==> src/rtl/shift_pipe.sv <==
// Pipelined SHL/SHR/SRA shifter with valid/ready handshakes, sideband tag and flush.
// Define SHIFT_ROTATE_EN to make sfn=2'b10 a rotate-left; otherwise it returns 0.
module shift_pipe #(
  parameter int unsigned WIDTH  = 32,
  parameter int unsigned STAGES = 2,
  parameter int unsigned TAG_W  = 5,
  localparam int unsigned SW    = $clog2(WIDTH)
) (
  input  logic             clk,
  input  logic             rst_n,
  input  logic             flush,
  input  logic             in_valid,
  output logic             in_ready,
  input  logic [1:0]       in_sfn,
  input  logic [WIDTH-1:0] in_a,
  input  logic [SW-1:0]    in_b,
  input  logic [TAG_W-1:0] in_tag,
  output logic             out_valid,
  input  logic             out_ready,
  output logic [WIDTH-1:0] out_y,
  output logic [TAG_W-1:0] out_tag
);

  localparam logic [1:0] SfnShl = 2'b00;
  localparam logic [1:0] SfnShr = 2'b01;
  localparam logic [1:0] SfnSra = 2'b11;

  logic [STAGES-1:0] r_valid;
  logic [WIDTH-1:0]  r_data [STAGES];
  logic [1:0]        r_sfn  [STAGES];
  logic [SW-1:0]     r_amt  [STAGES];
  logic              r_sign [STAGES];
  logic [TAG_W-1:0]  r_tag  [STAGES];

  logic [STAGES-1:0] w_adv;
  logic [STAGES-1:0] w_load;
  logic [WIDTH-1:0]  w_din  [STAGES];
  logic [1:0]        w_sfn  [STAGES];
  logic [SW-1:0]     w_amt  [STAGES];
  logic              w_sign [STAGES];
  logic [TAG_W-1:0]  w_tag  [STAGES];
  logic [WIDTH-1:0]  w_res  [STAGES];

  // One log-shifter step by a power-of-two amount.
  function automatic logic [WIDTH-1:0] f_step(input logic [WIDTH-1:0] d,
                                              input logic [1:0]       sfn,
                                              input logic             sign,
                                              input int               sh);
    logic [WIDTH-1:0] r;
    unique case (sfn)
      SfnShl:  r = d << sh;
      SfnShr:  r = d >> sh;
      SfnSra:  r = (d >> sh) | ({WIDTH{sign}} & ~({WIDTH{1'b1}} >> sh));
`ifdef SHIFT_ROTATE_EN
      default: r = (d << sh) | (d >> (WIDTH - sh));
`else
      default: r = '0;
`endif
    endcase
    return r;
  endfunction

  // Applies amount bits [lo..hi] to the stage input.
  function automatic logic [WIDTH-1:0] f_stage(input logic [WIDTH-1:0] d,
                                               input logic [1:0]       sfn,
                                               input logic [SW-1:0]    amt,
                                               input logic             sign,
                                               input int               lo,
                                               input int               hi);
    logic [WIDTH-1:0] r;
    r = d;
    for (int j = 0; j < SW; j++) begin
      if (j >= lo && j <= hi && amt[j]) begin
        r = f_step(r, sfn, sign, 1 << j);
      end
    end
`ifndef SHIFT_ROTATE_EN
    if (sfn == 2'b10) begin
      r = '0;
    end
`endif
    return r;
  endfunction

  assign w_din[0]  = in_a;
  assign w_sfn[0]  = in_sfn;
  assign w_amt[0]  = in_b;
  assign w_sign[0] = in_a[WIDTH-1];
  assign w_tag[0]  = in_tag;

  for (genvar g = 1; g < STAGES; g++) begin : g_link
    assign w_din[g]  = r_data[g-1];
    assign w_sfn[g]  = r_sfn[g-1];
    assign w_amt[g]  = r_amt[g-1];
    assign w_sign[g] = r_sign[g-1];
    assign w_tag[g]  = r_tag[g-1];
  end

  always_comb begin
    for (int i = 0; i < STAGES; i++) begin
      w_res[i] = f_stage(w_din[i], w_sfn[i], w_amt[i], w_sign[i],
                         (i * SW) / STAGES, ((i + 1) * SW) / STAGES - 1);
    end
  end

  // A stage advances if any downstream slot is empty or the consumer takes the result;
  // written without a self-referencing chain so the comb graph stays acyclic.
  always_comb begin
    w_adv = '0;
    for (int i = 0; i < STAGES; i++) begin
      logic w_room;
      w_room = out_ready;
      for (int k = i + 1; k < STAGES; k++) begin
        if (!r_valid[k]) begin
          w_room = 1'b1;
        end
      end
      w_adv[i] = r_valid[i] && w_room;
    end
  end

  assign in_ready = !flush && (!r_valid[0] || w_adv[0]);

  always_comb begin
    w_load    = '0;
    w_load[0] = in_valid && in_ready;
    for (int i = 1; i < STAGES; i++) begin
      w_load[i] = w_adv[i-1];
    end
  end

  always_ff @(posedge clk or negedge rst_n) begin
    if (!rst_n) begin
      r_valid <= '0;
      for (int i = 0; i < STAGES; i++) begin
        r_data[i] <= '0;
        r_sfn[i]  <= '0;
        r_amt[i]  <= '0;
        r_sign[i] <= 1'b0;
        r_tag[i]  <= '0;
      end
    end else begin
      for (int i = 0; i < STAGES; i++) begin
        if (flush) begin
          r_valid[i] <= 1'b0;
        end else if (w_load[i]) begin
          r_valid[i] <= 1'b1;
        end else if (w_adv[i]) begin
          r_valid[i] <= 1'b0;
        end
        if (w_load[i]) begin
          r_data[i] <= w_res[i];
          r_sfn[i]  <= w_sfn[i];
          r_amt[i]  <= w_amt[i];
          r_sign[i] <= w_sign[i];
          r_tag[i]  <= w_tag[i];
        end
      end
    end
  end

  assign out_valid = r_valid[STAGES-1];
  assign out_y     = r_data[STAGES-1];
  assign out_tag   = r_tag[STAGES-1];

endmodule

==> config.mk <==
export PLATFORM = ihp-sg13g2
export DESIGN_NAME = shift_pipe
export DESIGN_NICKNAME = d
export VERILOG_FILES = /design/src/rtl/shift_pipe.sv
export SDC_FILE = /design/constraint.sdc
export NUM_CORES = 1
export LEC_CHECK = 0
export BUFFER_PORTS_ARGS = -buffer_cell sg13g2_buf_2
export CAP_MARGIN = 20
export CELL_PAD_IN_SITES_DETAIL_PLACEMENT = 2
export CELL_PAD_IN_SITES_GLOBAL_PLACEMENT = 2
export CORE_MARGIN = 20
export CORE_UTILIZATION = 34
export CTS_BUF_LIST = sg13g2_buf_16
export DETAILED_ROUTE_END_ITERATION = 6
export PLACE_DENSITY_LB_ADDON = 0.1
export SKIP_CTS_REPAIR_TIMING = 1
export SYNTH_ARGS = -nofsm -noshare
export SYNTH_HDL_FRONTEND = slang
export SYNTH_SLANG_ARGS = --single-unit
export TNS_END_PERCENT = 5
==> constraint.sdc <==
create_clock -name clk -period 1 [get_ports clk]
set_input_delay 0.1 -clock clk [delete_from_list [all_inputs] [get_ports clk]]
set_output_delay 0.1 -clock clk [all_outputs]
set_load 0.01 [all_outputs]
### Yosys cells after proc, flatten, opt, wreduce, memory -nomap -nowiden

Index checks and enable logic that the tools add are counted.

| cells by class | value |
|---|---|
| equal/unequal tests | 6 |
| mux-type cells | 19 |
| bitwise gates (word level) | 5 |
| reduce and logical (&&, ||, !) cells | 11 |

Operators with widths:

| operator | count |
|---|---|
| case mux 32 bit (3 select lines) | 5 |
| 2-to-1 mux 32 bit | 7 |
| bitwise OR 16 x 32 -> 32 bit | 1 |
| bitwise OR 24 x 32 -> 32 bit | 1 |
| bitwise OR 28 x 32 -> 32 bit | 1 |
| bitwise OR 30 x 32 -> 32 bit | 1 |
| bitwise OR 31 x 32 -> 32 bit | 1 |
| equality test 2 bit, second input constant | 4 |
| 2-to-1 mux 1 bit | 7 |
| nonzero test 3 bit | 2 |
| equality test 2 x 1 -> 1 bit, second input constant | 2 |
| logical AND 1 bit | 4 |
| zero test 2 bit | 2 |
| zero test 1 bit | 2 |
| logical OR 1 bit | 1 |

| storage, ports and cells | value |
|---|---|
| register bits after elaboration | 84 |
| output and inout bits | 39 |

### Depth between registers and ports, before layout

Gate-level depths: netlist of the first run.

| depth | value |
|---|---|
| depth in word-level cells | 10 |
| mapped depth | 9 |
| gate-level depth less buffers | 5 |

### Worst setup path after synthesis of the first run

OpenSTA, ideal clock, no wires.

| path | value |
|---|---|
| path type | reg-to-reg |
| start point | register r_sfn[3] in the netlist's numbering |
| end point | register r_data (netlist bit out_y[0]) |
| setup time | 0.126 ns |
| arrival time | 0.864 ns |
| data required time | 0.874 ns |
| slack | 0.010 ns |
| cell stages (with the launch flop) | 9 |
| period minus slack after synthesis | 0.990 ns |
| cell sequence | dfrbpq_1 buf_8 nor2_2 buf_8 buf_16 a221oi_1 nor3_1 o21ai_1 nand3_1 |

| between the ends | value |
|---|---|
| word-level cells in the longest chain between the ends | 10 |
| elaborated cells between the ends (all ways) | 13 |
| those cells by class | 3 x eq/ne; 7 x mux; 2 x bitwise; 1 x reduce/logical |

RTL lines:

| element | RTL line | source |
|---|---|---|
| from (decl) | 30 | `logic [1:0] r_sfn [STAGES];` |
| from (signal, indexed assignment) | 153 | `r_sfn[i] <= w_sfn[i];` |
| equality test 2 bit (tied with other cells) | 50 | `unique case (sfn)` |
| case mux 32 bit (3 select lines) | 50 |  |
| 2-to-1 mux 32 bit | 73 | `if (j >= lo && j <= hi && amt[j]) begin` |
| bitwise OR 24 x 32 -> 32 bit | 53 | `SfnSra: r = (d >> sh) \| ({WIDTH{sign}} & ~({WIDTH{1'b1}} >> sh));` |
| case mux 32 bit (3 select lines) | 50 |  |
| 2-to-1 mux 32 bit | 73 |  |
| bitwise OR 16 x 32 -> 32 bit | 53 |  |
| case mux 32 bit (3 select lines) | 50 |  |
| 2-to-1 mux 32 bit | 73 |  |
| 2-to-1 mux 32 bit (*) | 78 | `if (sfn == 2'b10) begin` |
| to (signal, indexed assignment) | 152 | `r_data[i] <= w_res[i];` |
| to (decl) | 29 | `logic [WIDTH-1:0] r_data [STAGES];` |

Mark *: on every way between the ends. The rest lies on a longest branch, timed or not.
A chain may end at the register's enable or synchronous reset.

### Final worst setup path of the first run

| path | value |
|---|---|
| start point | register r_sfn[3] in the netlist's numbering |
| end point | register r_data (netlist bit out_y[30]) |

| between the ends | value |
|---|---|
| word-level cells in the longest chain between the ends | 9 |
| elaborated cells between the ends (all ways) | 12 |
| those cells by class | 3 x eq/ne; 7 x mux; 1 x bitwise; 1 x reduce/logical |

RTL lines:

| element | RTL line |
|---|---|
| equality test 2 bit (tied with other cells) | 50 |
| case mux 32 bit (3 select lines) | 50 |
| 2-to-1 mux 32 bit | 73 |
| bitwise OR 24 x 32 -> 32 bit | 53 |
| case mux 32 bit (3 select lines) | 50 |
| 2-to-1 mux 32 bit | 73 |
| case mux 32 bit (3 select lines) | 50 |
| 2-to-1 mux 32 bit | 73 |
| 2-to-1 mux 32 bit (*) | 78 |

Marked as above.

==> summary.md, run 1 <==
| Metric | Value |
|---|---|
| Status | finished, violations left |
| Failing checks | fanout limit, setup timing |
| N_diodes | 0 |
| Setup Skew | 9.09 ps |
| Largest net degree at the start of global routing | 17 |
| Area of the die | 54,600 µm² |
| Worst hold path stage count | 3 |
| Worst-Skew Late Latency | 220 ps |
| CTS tree | done |
| # setup viols final | 33 |
| Core ar. | 36,600 µm² |
| Initial antenna violation count | 0 |
| Worst EP arrival | 1320 ps |
| DRC Markers | 0 |
| Port buffer count | 87 |
| Max-fanout violation count | 1 |
| Vias | 8,446 |
| Hold Crit Class | input port to register |
| Final Max Slew Viols | 0 |
| Leak | 1340 nW |
| RSZ-0062 raised after global routing | yes |
| First-pass GRT wire length | 64,800 µm |
| CP required | 1080 ps |
| Vias in the first global route | 8,970 |
| # IOs | 88 |
| Final Cycle Share | 124% |
| Sink Count | 82 |
| Floorplan die width | 234 µm |
| CTS max path bufs | 2 |
| Clock Root Buffer | buf_16 |
| Final std cells w/o fill | 1,260 |
| Mapped Area | 12,800 µm² |
| Synth warn | 1 |
| Worst-Margin Slew | 297 ps |
| Row count | 50 |
| Final-report hold violation count | 0 |
| Inserted Clock Buffers | 17 |
| Hpwl dp | 35,600 µm |
| Layout cell share with drive strength beyond 1 | 22.8% |
| Final net count | 1,297 |
| Post-Synthesis Cells | 981 |
| Sequential fraction of the synthesis area | 31.5% |
| Crit path max fanout | 8 |
| Max Clock Freq | 0.807 GHz |
| Die Ht | 234 µm |
| Initial drt markers | 504 |
| Setup ws final | -239 ps |
| DP Worst Slack | -299 ps |
| Setup TNS | -5200 ps |
| Cells after DPL | 1,211 |
| WL per Instance | 34.6 µm |
| Yosys cell types | 33 |
| Critical Path Source Type | register |
| Pwr dens | 811 nW/µm² |
| Number of tapcells | 0 |
| Worst R2R Path Depth | 7 |
| GP Congestion | 0.516 |
| Syn_nets | 1,030 |
| GRT Util Overall | 10.2% |
| Syn-to-layout area delta | 27.5% |
| GRT Residual Overflow | 0 |
| Flops & latches, synth | 82 |
| Starting Density | 34.9% |
| Peak supply drop | 0.0169 V |
| Pre-Repair DR Iteration Count | 4 |
| Mean Syn Cell Area | 13.0 µm² |
| Final wirelength | 43,600 µm |
| DR vias/cell | 6.70 |
| Crit path kind | register to register |
| Reg clk slew, reported paths | 30 ps |
| Final hold slack | 57.8 ps |
| CP Capture Type | register |
| H-tree lvl count | 4 |
| Slew headroom | 88.1% |
| Antenna viol nets, final | 0 |
| Max_cap viols | 0 |
| Min Tclk post-route | 1240 ps |
==> placed cells by master (no fill, tap or decap), types with 10 or more instances in the layout <==
cell | netlist | layout
nand2_1 | 129 | 117
buf_16 | 2 | 19
a22oi_1 | 66 | 66
o21ai_1 | 123 | 123
nand3_1 | 67 | 67
nor3_1 | 18 | 15
nor2_1 | 41 | 39
dfrbpq_1 | 82 | 75
a21oi_1 | 71 | 61
and2_1 | 15 | 13
a21oi_2 | 0 | 10
mux2_1 | 39 | 39
nand4_1 | 25 | 25
nor2b_1 | 14 | 12
or2_1 | 25 | 25
buf_2 | 33 | 157
buf_1 | 90 | 185
buf_4 | 19 | 20
buf_8 | 8 | 36
nand2_2 | 3 | 15
inv_1 | 15 | 29
a221oi_1 | 30 | 30
nand2b_1 | 31 | 31
a21o_1 | 13 | 13
==> report_power, final <==
part / internal (mW) / total (mW) / switching (mW)
logic: 1.70 / 3.79 / 2.09
clock network: 2.49 / 3.65 / 1.15
registers: 5.27 / 5.74 / 0.465
==> stage by stage <==
step                cell area, µm²  util (%)  power [mW]
floorplan                    12800         -        7.68
global placement             14900      40.9        9.13
detailed placement           14900      40.9        9.30
CTS                          15800      43.2        13.0
global route                 16300      44.5        13.8
finish                       16300      44.5        13.2
==> final cells by class <==
type / count / area, µm²
clock buffer: 17 / 771
clock inverter: 14 / 76.2
fill: 2532 / 20300
inverter: 19 / 114
multi-input combinational: 728 / 7260
sequential: 82 / 4030
timing repair buffer: 400 / 4000
==> worst max-delay path: stages, from the launching register on <==
cell and delay [ps]:
dfrbpq_2 210, nor2_2 140, buf_8 130, a21oi_2 60, a221oi_1 230, buf_2 150, o21ai_1 70, o21ai_1 110
==> cell usage after synthesis <==
cell type | number | area share (%)
nor3_2 | 1 | 0.13
nor2b_2 | 1 | 0.10
nor2_2 | 4 | 0.34
mux2_1 | 39 | 5.6
nand2b_2 | 1 | 0.11
nor2_1 | 41 | 2.3
nor2b_1 | 14 | 1.0
buf_8 | 8 | 1.5
nand2_2 | 3 | 0.26
buf_16 | 2 | 0.71
buf_4 | 19 | 2.2
nand2b_1 | 31 | 2.2
and2_1 | 15 | 1.1
nand4_1 | 25 | 2.1
a21o_1 | 13 | 1.3
o21ai_1 | 123 | 8.8
or3_1 | 2 | 0.20
nor3_1 | 18 | 1.3
nand2_1 | 129 | 7.3
buf_2 | 33 | 2.3
a221oi_1 | 30 | 3.4
or2_1 | 25 | 1.8
inv_1 | 15 | 0.64
nor4_1 | 2 | 0.17
nand3_1 | 67 | 4.8
dfrbpq_1 | 82 | 32
a21oi_1 | 71 | 5.1
buf_1 | 90 | 5.1
mux4_1 | 1 | 0.30
and3_1 | 3 | 0.30
a22oi_1 | 66 | 5.6
inv_2 | 4 | 0.23
nand3b_1 | 3 | 0.30
==> worst paths after layout <==
path / from / end / slack [ps]
worst max-delay path: r_sfn[3] / out_y[30] / -240
worst min-delay path: in_b[4] / r_amt[9] / 60
worst max register to register: r_sfn[3] / out_y[30] / -240
worst min register to register: out_y[29] / out_y[29] / 290
max in group asynchronous: rst_n / r_data[34] / 540
min in group asynchronous: rst_n / out_y[30] / 150
==> per-layer routing <==
layer / GRT usage (%) / wire length [µm]
Metal5: 0 / 3
Metal4: 0.569 / 2500
Metal3: 15.7 / 18600
Metal2: 26.0 / 22500
==> logic make-up after synthesis <==
family / synth area share, %
buffers and inverters: 12.7
DFF: 31.5
AOI/OAI and AO/OA: 24.1
and+or+nand+nor: 25.8
muxes: 5.85
==> registers in the layout (all words and copies together) (netlist names) <==
name	flops
out_tag	5
out_y	32
r_amt	3
r_data	32
r_sfn	2
r_sign	1
r_tag	5
r_valid	2
Note: power is estimated with default switching activity, not from simulation.
==> run 2: changes to the inputs <==
PLACE_DENSITY_LB_ADDON = 0.2   (was 0.1)
==> run 2 against run 1 <==
Effect of this change:
- the run still ends with fanout limit, setup timing unresolved
- largest power group unchanged
- highest routed layer unchanged
- global-route usage fell by 0.072 points
- die area unchanged
- core utilization rose by 0.23 points
==> summary.md, run 2 (synthesized netlist as in run 1, its figures left out) <==
| Metric | Value |
|---|---|
| DR vias/cell | 6.57 (-2.0%) |
| Inserted Clock Buffers | 17 (unchanged) |
| Worst-Margin Slew | 376 ps (+79.2 ps) |
| Worst Setup SP | r_amt[7] |
| Sink Count | 82 (unchanged) |
| Worst-Skew Late Latency | 230 ps (about the same) |
| RSZ-0062 raised after global routing | yes |
| Pwr dens | 815 nW/µm² (+0.53%) |
| Min Tclk post-route | 1200 ps (-36.3 ps) |
| Metal3 wire len | 19,000 µm (+2.1%) |
| Reg clk slew, reported paths | 30 ps (about the same) |
| Slew headroom | 85.0% (-3.2 points) |
| Final Max Slew Viols | 0 (unchanged) |
| Core ar. | 36,600 µm² (unchanged) |
| Antenna viol nets, final | 0 (unchanged) |
| Leak | 1340 nW (-0.12%) |
| Initial drt markers | 452 (-10%) |
| Commonest non-fill, non-tap cell in the layout | buf_1 |
| GP Congestion | 0.528 (+2.4%) |
| FF-to-FF Start | r_amt[7] |
| Crit path max fanout | 7 (-1) |
| H-tree lvl count | 4 (unchanged) |
| Max-fanout violation count | 1 (unchanged) |
| WL per Instance | 34.4 µm (-0.55%) |
| Fillers | 2,532 (unchanged) |
| CP required | 1100 ps (+20 ps) |
| Hold Crit Start | in_b[3] |
| Metal4 WL post-DR | 2040 µm (-18%) |
| Largest net degree at the start of global routing | 17 (unchanged) |
| # setup viols final | 32 (-3.0%) |
| Final wirelength | 43,300 µm (-0.79%) |
| Cells after DPL | 1,218 (+0.58%) |
| Status | finished, violations left |
| DP Worst Slack | -229 ps (+69.4 ps) |
| GRT Util Overall | 10.2% (-0.072 points) |
| Storage element area | 4030 µm² (about the same) |
| Most frequent cells in the layout | 171 x buf_1, 157 x buf_2, 124 x nand2_1 |
| Failing checks | fanout limit, setup timing |
| Pwr Total | 13.3 mW (+1.1%) |
| # IOs | 88 (unchanged) |
| Setup ws final | -202 ps (+36.3 ps) |
| Starting Density | 34.9% (unchanged) |
| Crit path kind | register to register |
| Final Cycle Share | 120% (-3.6 points) |
| Syn-to-layout area delta | 28.1% |
| Layout cell share with drive strength beyond 1 | 22.5% (-0.26 points) |
| Floorplan die width | 234 µm (unchanged) |
| First-pass GRT wire length | 63,900 µm (-1.3%) |
| Hold Crit Class | input port to register |
| Hpwl dp | 34,600 µm (-2.8%) |
| Number of tapcells | 0 (unchanged) |
| Setup Skew | 22.7 ps (+13.7 ps) |
| Area of the multi-input gates | 7190 µm² (-1.0%) |
| Vias in the first global route | 8,949 (-0.23%) |
| CTS max path bufs | 2 (unchanged) |
| Final-report hold violation count | 0 (unchanged) |
| Area of the die | 54,600 µm² (unchanged) |
| Row count | 50 (unchanged) |
| Port buffer count | 87 (unchanged) |
| CTS tree | done |
| Pre-Repair DR Iteration Count | 5 (+1) |
| Final net count | 1,294 (-0.23%) |
| Peak supply drop | 0.0153 V (-9.4%) |
| Die Ht | 234 µm (unchanged) |
| Critical Path Source Type | register |
| Max_cap viols | 0 (unchanged) |
| Worst EP arrival | 1300 ps (-20 ps) |
| Clock Root Buffer | buf_16 |
| Max Clock Freq | 0.832 GHz (+3.0%) |
| CP Capture Type | register |
| Initial antenna violation count | 0 (unchanged) |
| Final std cells w/o fill | 1,257 (-0.24%) |
| GRT Residual Overflow | 0 (unchanged) |
| N_diodes | 0 (unchanged) |
| DRC Markers | 0 (unchanged) |
| Vias | 8,257 (-2.2%) |
| Metal2 wire length | 22,200 µm (-1.3%) |
| Final Util | 44.7% (+0.23 points) |
==> run 2: worst paths after layout <==
| path | cells past startpoint | endpoint | slack (ps) |
|---|---|---|---|
| max reg2reg | 8 | out_y[27] | -200 |
| min reg2reg | 2 | out_y[25] | 280 |
| min | 3 | r_amt[8] | 60 |
| max | 8 | out_y[27] | -200 |
| max in group asynchronous | 4 | out_y[5] | 370 |
| min in group asynchronous | 1 | out_y[30] | 130 |
==> run 2: per-layer routing <==
| layer | vias up | global-route usage (%) | part of all wire, % |
|---|---|---|---|
| Metal1 | 4049 | - | - |
| Metal2 | 3976 | 25.6 | 51 |
| Metal3 | 227 | 16.0 | 44 |
| Metal4 | 5 | 0.176 | 4.7 |
| Metal5 | - | 0 | 0.049 |
==> run 2: per-stage QoR <==
stage               hold slack [ps]  instance area (µm²)  TNS, ps
CTS                            34.1                16000    -6950
global placement                264                15200    -4170
detailed placement              275                15200    -6500
finish                         57.9                16300    -4570
floorplan                       153                12800        0
global route                 -0.957                16300    -8880
==> run 2: layout make-up <==
type,instances,area share [%]
multi-input combinational,728,44.0
timing repair buffer,397,25.5
sequential,82,24.7
clock buffer,17,4.72
inverter,19,0.711
clock inverter,14,0.466
==> run 2: worst max-delay path: stages, from the launching register on <==
cell and delay [ps]:
dfrbpq_2 200, buf_8 90, buf_2 90, mux2_1 150, nand2_2 60, a221oi_1 190
buf_2 140, o21ai_1 60, o21ai_1 90
==> run 2: power by group <==
group	internal [mW]	total, mW	switching, mW
sequential	5.27	5.68	0.411
combinational	1.80	3.96	2.16
clock	2.49	3.67	1.18
==> run 3: changes to the inputs <==
CORE_UTILIZATION = 41   (was 34)
clock period = 1.5 ns   (was 1 ns; I/O delays follow)
==> run 3 against run 2 <==
Effect of this change:
- setup slack better by 320 ps
- register-to-register slack better by 320 ps
- largest power group unchanged
- the flow finishes with violations (fanout limit)
- global-route usage is 0.78 points higher
- via count is 5.3% lower
- sequential share of layout area is 4.1 points higher
- critical endpoint is now out_y[30]
- non-clock buffer count is 164 lower
==> summary.md, run 3 (synthesized netlist as in run 1, its figures left out) <==
| Metric | Value |
|---|---|
| Status | finished, violations left |
| Failing checks | fanout limit |
| DR vias/cell | 7.16 (+8.9%) |
| Placed Area | 13,100 µm² (-13%) |
| Core ar. | 30,000 µm² (-18%) |
| Hold Crit Class | input port to register |
| GRT Util Overall | 11.0% (+0.78 points) |
| Port buffer count | 87 (unchanged) |
| Initial antenna violation count | 0 (unchanged) |
| Starting Density | 42.6% (+7.7 points) |
| CP cell instances | buf_2, inv_2, buf_2, a221oi_1, a21oi_1, a221oi_1, o21ai_1 |
| Slowest CP cell | dfrbpq_1 |
| Min Tclk post-route | 1380 ps (+180 ps) |
| Final-report hold violation count | 0 (unchanged) |
| Final std cells w/o fill | 1,093 (-13%) |
| Layout cell share with drive strength beyond 1 | 13.3% (-9.2 points) |
| Initial drt markers | 462 (+2.2%) |
| CP Capture Type | register |
| Worst hold path stage count | 2 (-1) |
| Crit path kind | register to register |
| Worst-Margin Slew | 372 ps (-4.75 ps) |
| Final Cell Area | 14,000 µm² (-14%) |
| # setup viols final | 0 (-100%) |
| Vias in the first global route | 8,236 (-8.0%) |
| Die Ht | 216 µm (-7.4%) |
| CTS tree | done |
| Final net count | 1,130 (-13%) |
| Worst EP arrival | 1470 ps (+170 ps) |
| Max_cap viols | 0 (unchanged) |
| Commonest non-fill, non-tap cell in the layout | nand2_1 |
| Worst Hold End | r_valid[0] |
| FF-to-FF setup slack | 120 ps (+320 ps) |
| GP Congestion | 0.545 (+3.2%) |
| Most frequent cells in the layout | 129 x nand2_1, 123 x o21ai_1, 120 x buf_1 |
| R2R Path End | out_y[30] |
| Number of tapcells | 0 (unchanged) |
| Slew headroom | 85.2% (+0.19 points) |
| Area of the die | 46,800 µm² (-14%) |
| Vias | 7,822 (-5.3%) |
| Peak supply drop | 0.0105 V (-31%) |
| Hpwl dp | 31,700 µm (-8.6%) |
| Clock Root Buffer | buf_16 |
| Antenna viol nets, final | 0 (unchanged) |
| Sink Count | 82 (unchanged) |
| First-pass GRT wire length | 59,700 µm (-6.6%) |
| # IOs | 88 (unchanged) |
| Delay-heaviest family, CP | compound AO/OA/AOI/OAI gates |
| Inserted Clock Buffers | 17 (unchanged) |
| DRC Markers | 0 (unchanged) |
| Setup Skew | 10.6 ps (-12.2 ps) |
| Reg clk slew, reported paths | 20 ps (about the same) |
| Hold Crit Start | flush |
| WL per Instance | 35.8 µm (+4.2%) |
| Pre-Repair DR Iteration Count | 5 (unchanged) |
| N_diodes | 0 (unchanged) |
| Setup TNS | 0 ps (+4570 ps) |
| Worst R2R Path Depth | 7 (-1) |
| Final Cycle Share | 92.2% (-28 points) |
| Cells after DPL | 1,062 (-13%) |
| Worst-Skew Late Latency | 220 ps (about the same) |
| Floorplan die width | 216 µm (-7.4%) |
| H-tree lvl count | 4 (unchanged) |
| CTS max path bufs | 2 (unchanged) |
| Final Max Slew Viols | 0 (unchanged) |
| Row count | 45 (-10%) |
| RSZ-0062 raised after global routing | no |
| Largest net degree at the start of global routing | 17 (unchanged) |
| Syn-to-layout area delta | 9.73% |
| Final wirelength | 39,200 µm (-9.4%) |
| GRT Residual Overflow | 0 (unchanged) |
| Max Clock Freq | 0.723 GHz (-13%) |
| Pwr dens | 590 nW/µm² (-28%) |
| CP required | 1590 ps (+490 ps) |
| Leak | 1040 nW (-22%) |
| Final Util | 46.7% (+2.0 points) |
| FF-to-FF Start | r_amt[7] |
| Max-fanout violation count | 1 (unchanged) |
| Crit path buffers/inverters | 3 (unchanged) |
| Levels on crit path | 7 (-1) |
| Crit path max fanout | 8 (+1) |
| Worst path max stage delay | 260 ps (+60 ps) |
| Critical Path Source Type | register |
run 3: cell types whose count changed in the layout (fill, tap and decap cells not counted), sizes merged:
cell,delta
buf,-164
run 3: area by class of cell:
type / count / area, µm²
Inverter: 19 / 111
Fill cell: 2076 / 16000
Clock inverter: 14 / 76.2
Timing Repair Buffer: 233 / 1900
Clock buffer: 17 / 771
Multi-Input combinational cell: 728 / 7120
Sequential cell: 82 / 4020
run 3: power breakdown:
part	switching, mW	internal [mW]
clock network	0.767	1.66
logic	1.19	0.773
registers	0.355	3.51
total	2.31	5.94
run 3: metrics by stage:
stage                     hold slack, ps  power [mW]  worst slack [ps]
after floorplan                      203        5.12               510
after global placement               275        5.68               211
after detailed placement             282        5.79               120
after CTS                           52.5        8.26              96.6
after global routing                28.3        8.59              21.0
final                               66.0        8.25               118
run 3: routing by layer:
layer | global-route usage (%) | wire length (µm) | up-vias
Metal5 | 0 | 45 | -
Metal4 | 0.327 | 1680 | 6
Metal2 | 28.1 | 20400 | 3887
Metal3 | 16.7 | 17100 | 216
Metal1 | - | - | 3713
run 3: worst max path at each step:
stage / endpoint / from
global route: out_y[21] / r_amt[7]
detailed placement: out_y[20] / r_sfn[2]
global placement: out_y[2] / r_amt[7]
floorplan: out_y[0] / r_sfn[3]
finish: out_y[30] / r_amt[7]
CTS: out_y[2] / r_amt[7]
run 3: worst reg2reg max path, stage delays in order (launching register included):
cell	delay (ps)
dfrbpq_1	260
buf_2	170
inv_2	90
buf_2	150
a221oi_1	110
a21oi_1	150
a221oi_1	220
o21ai_1	110
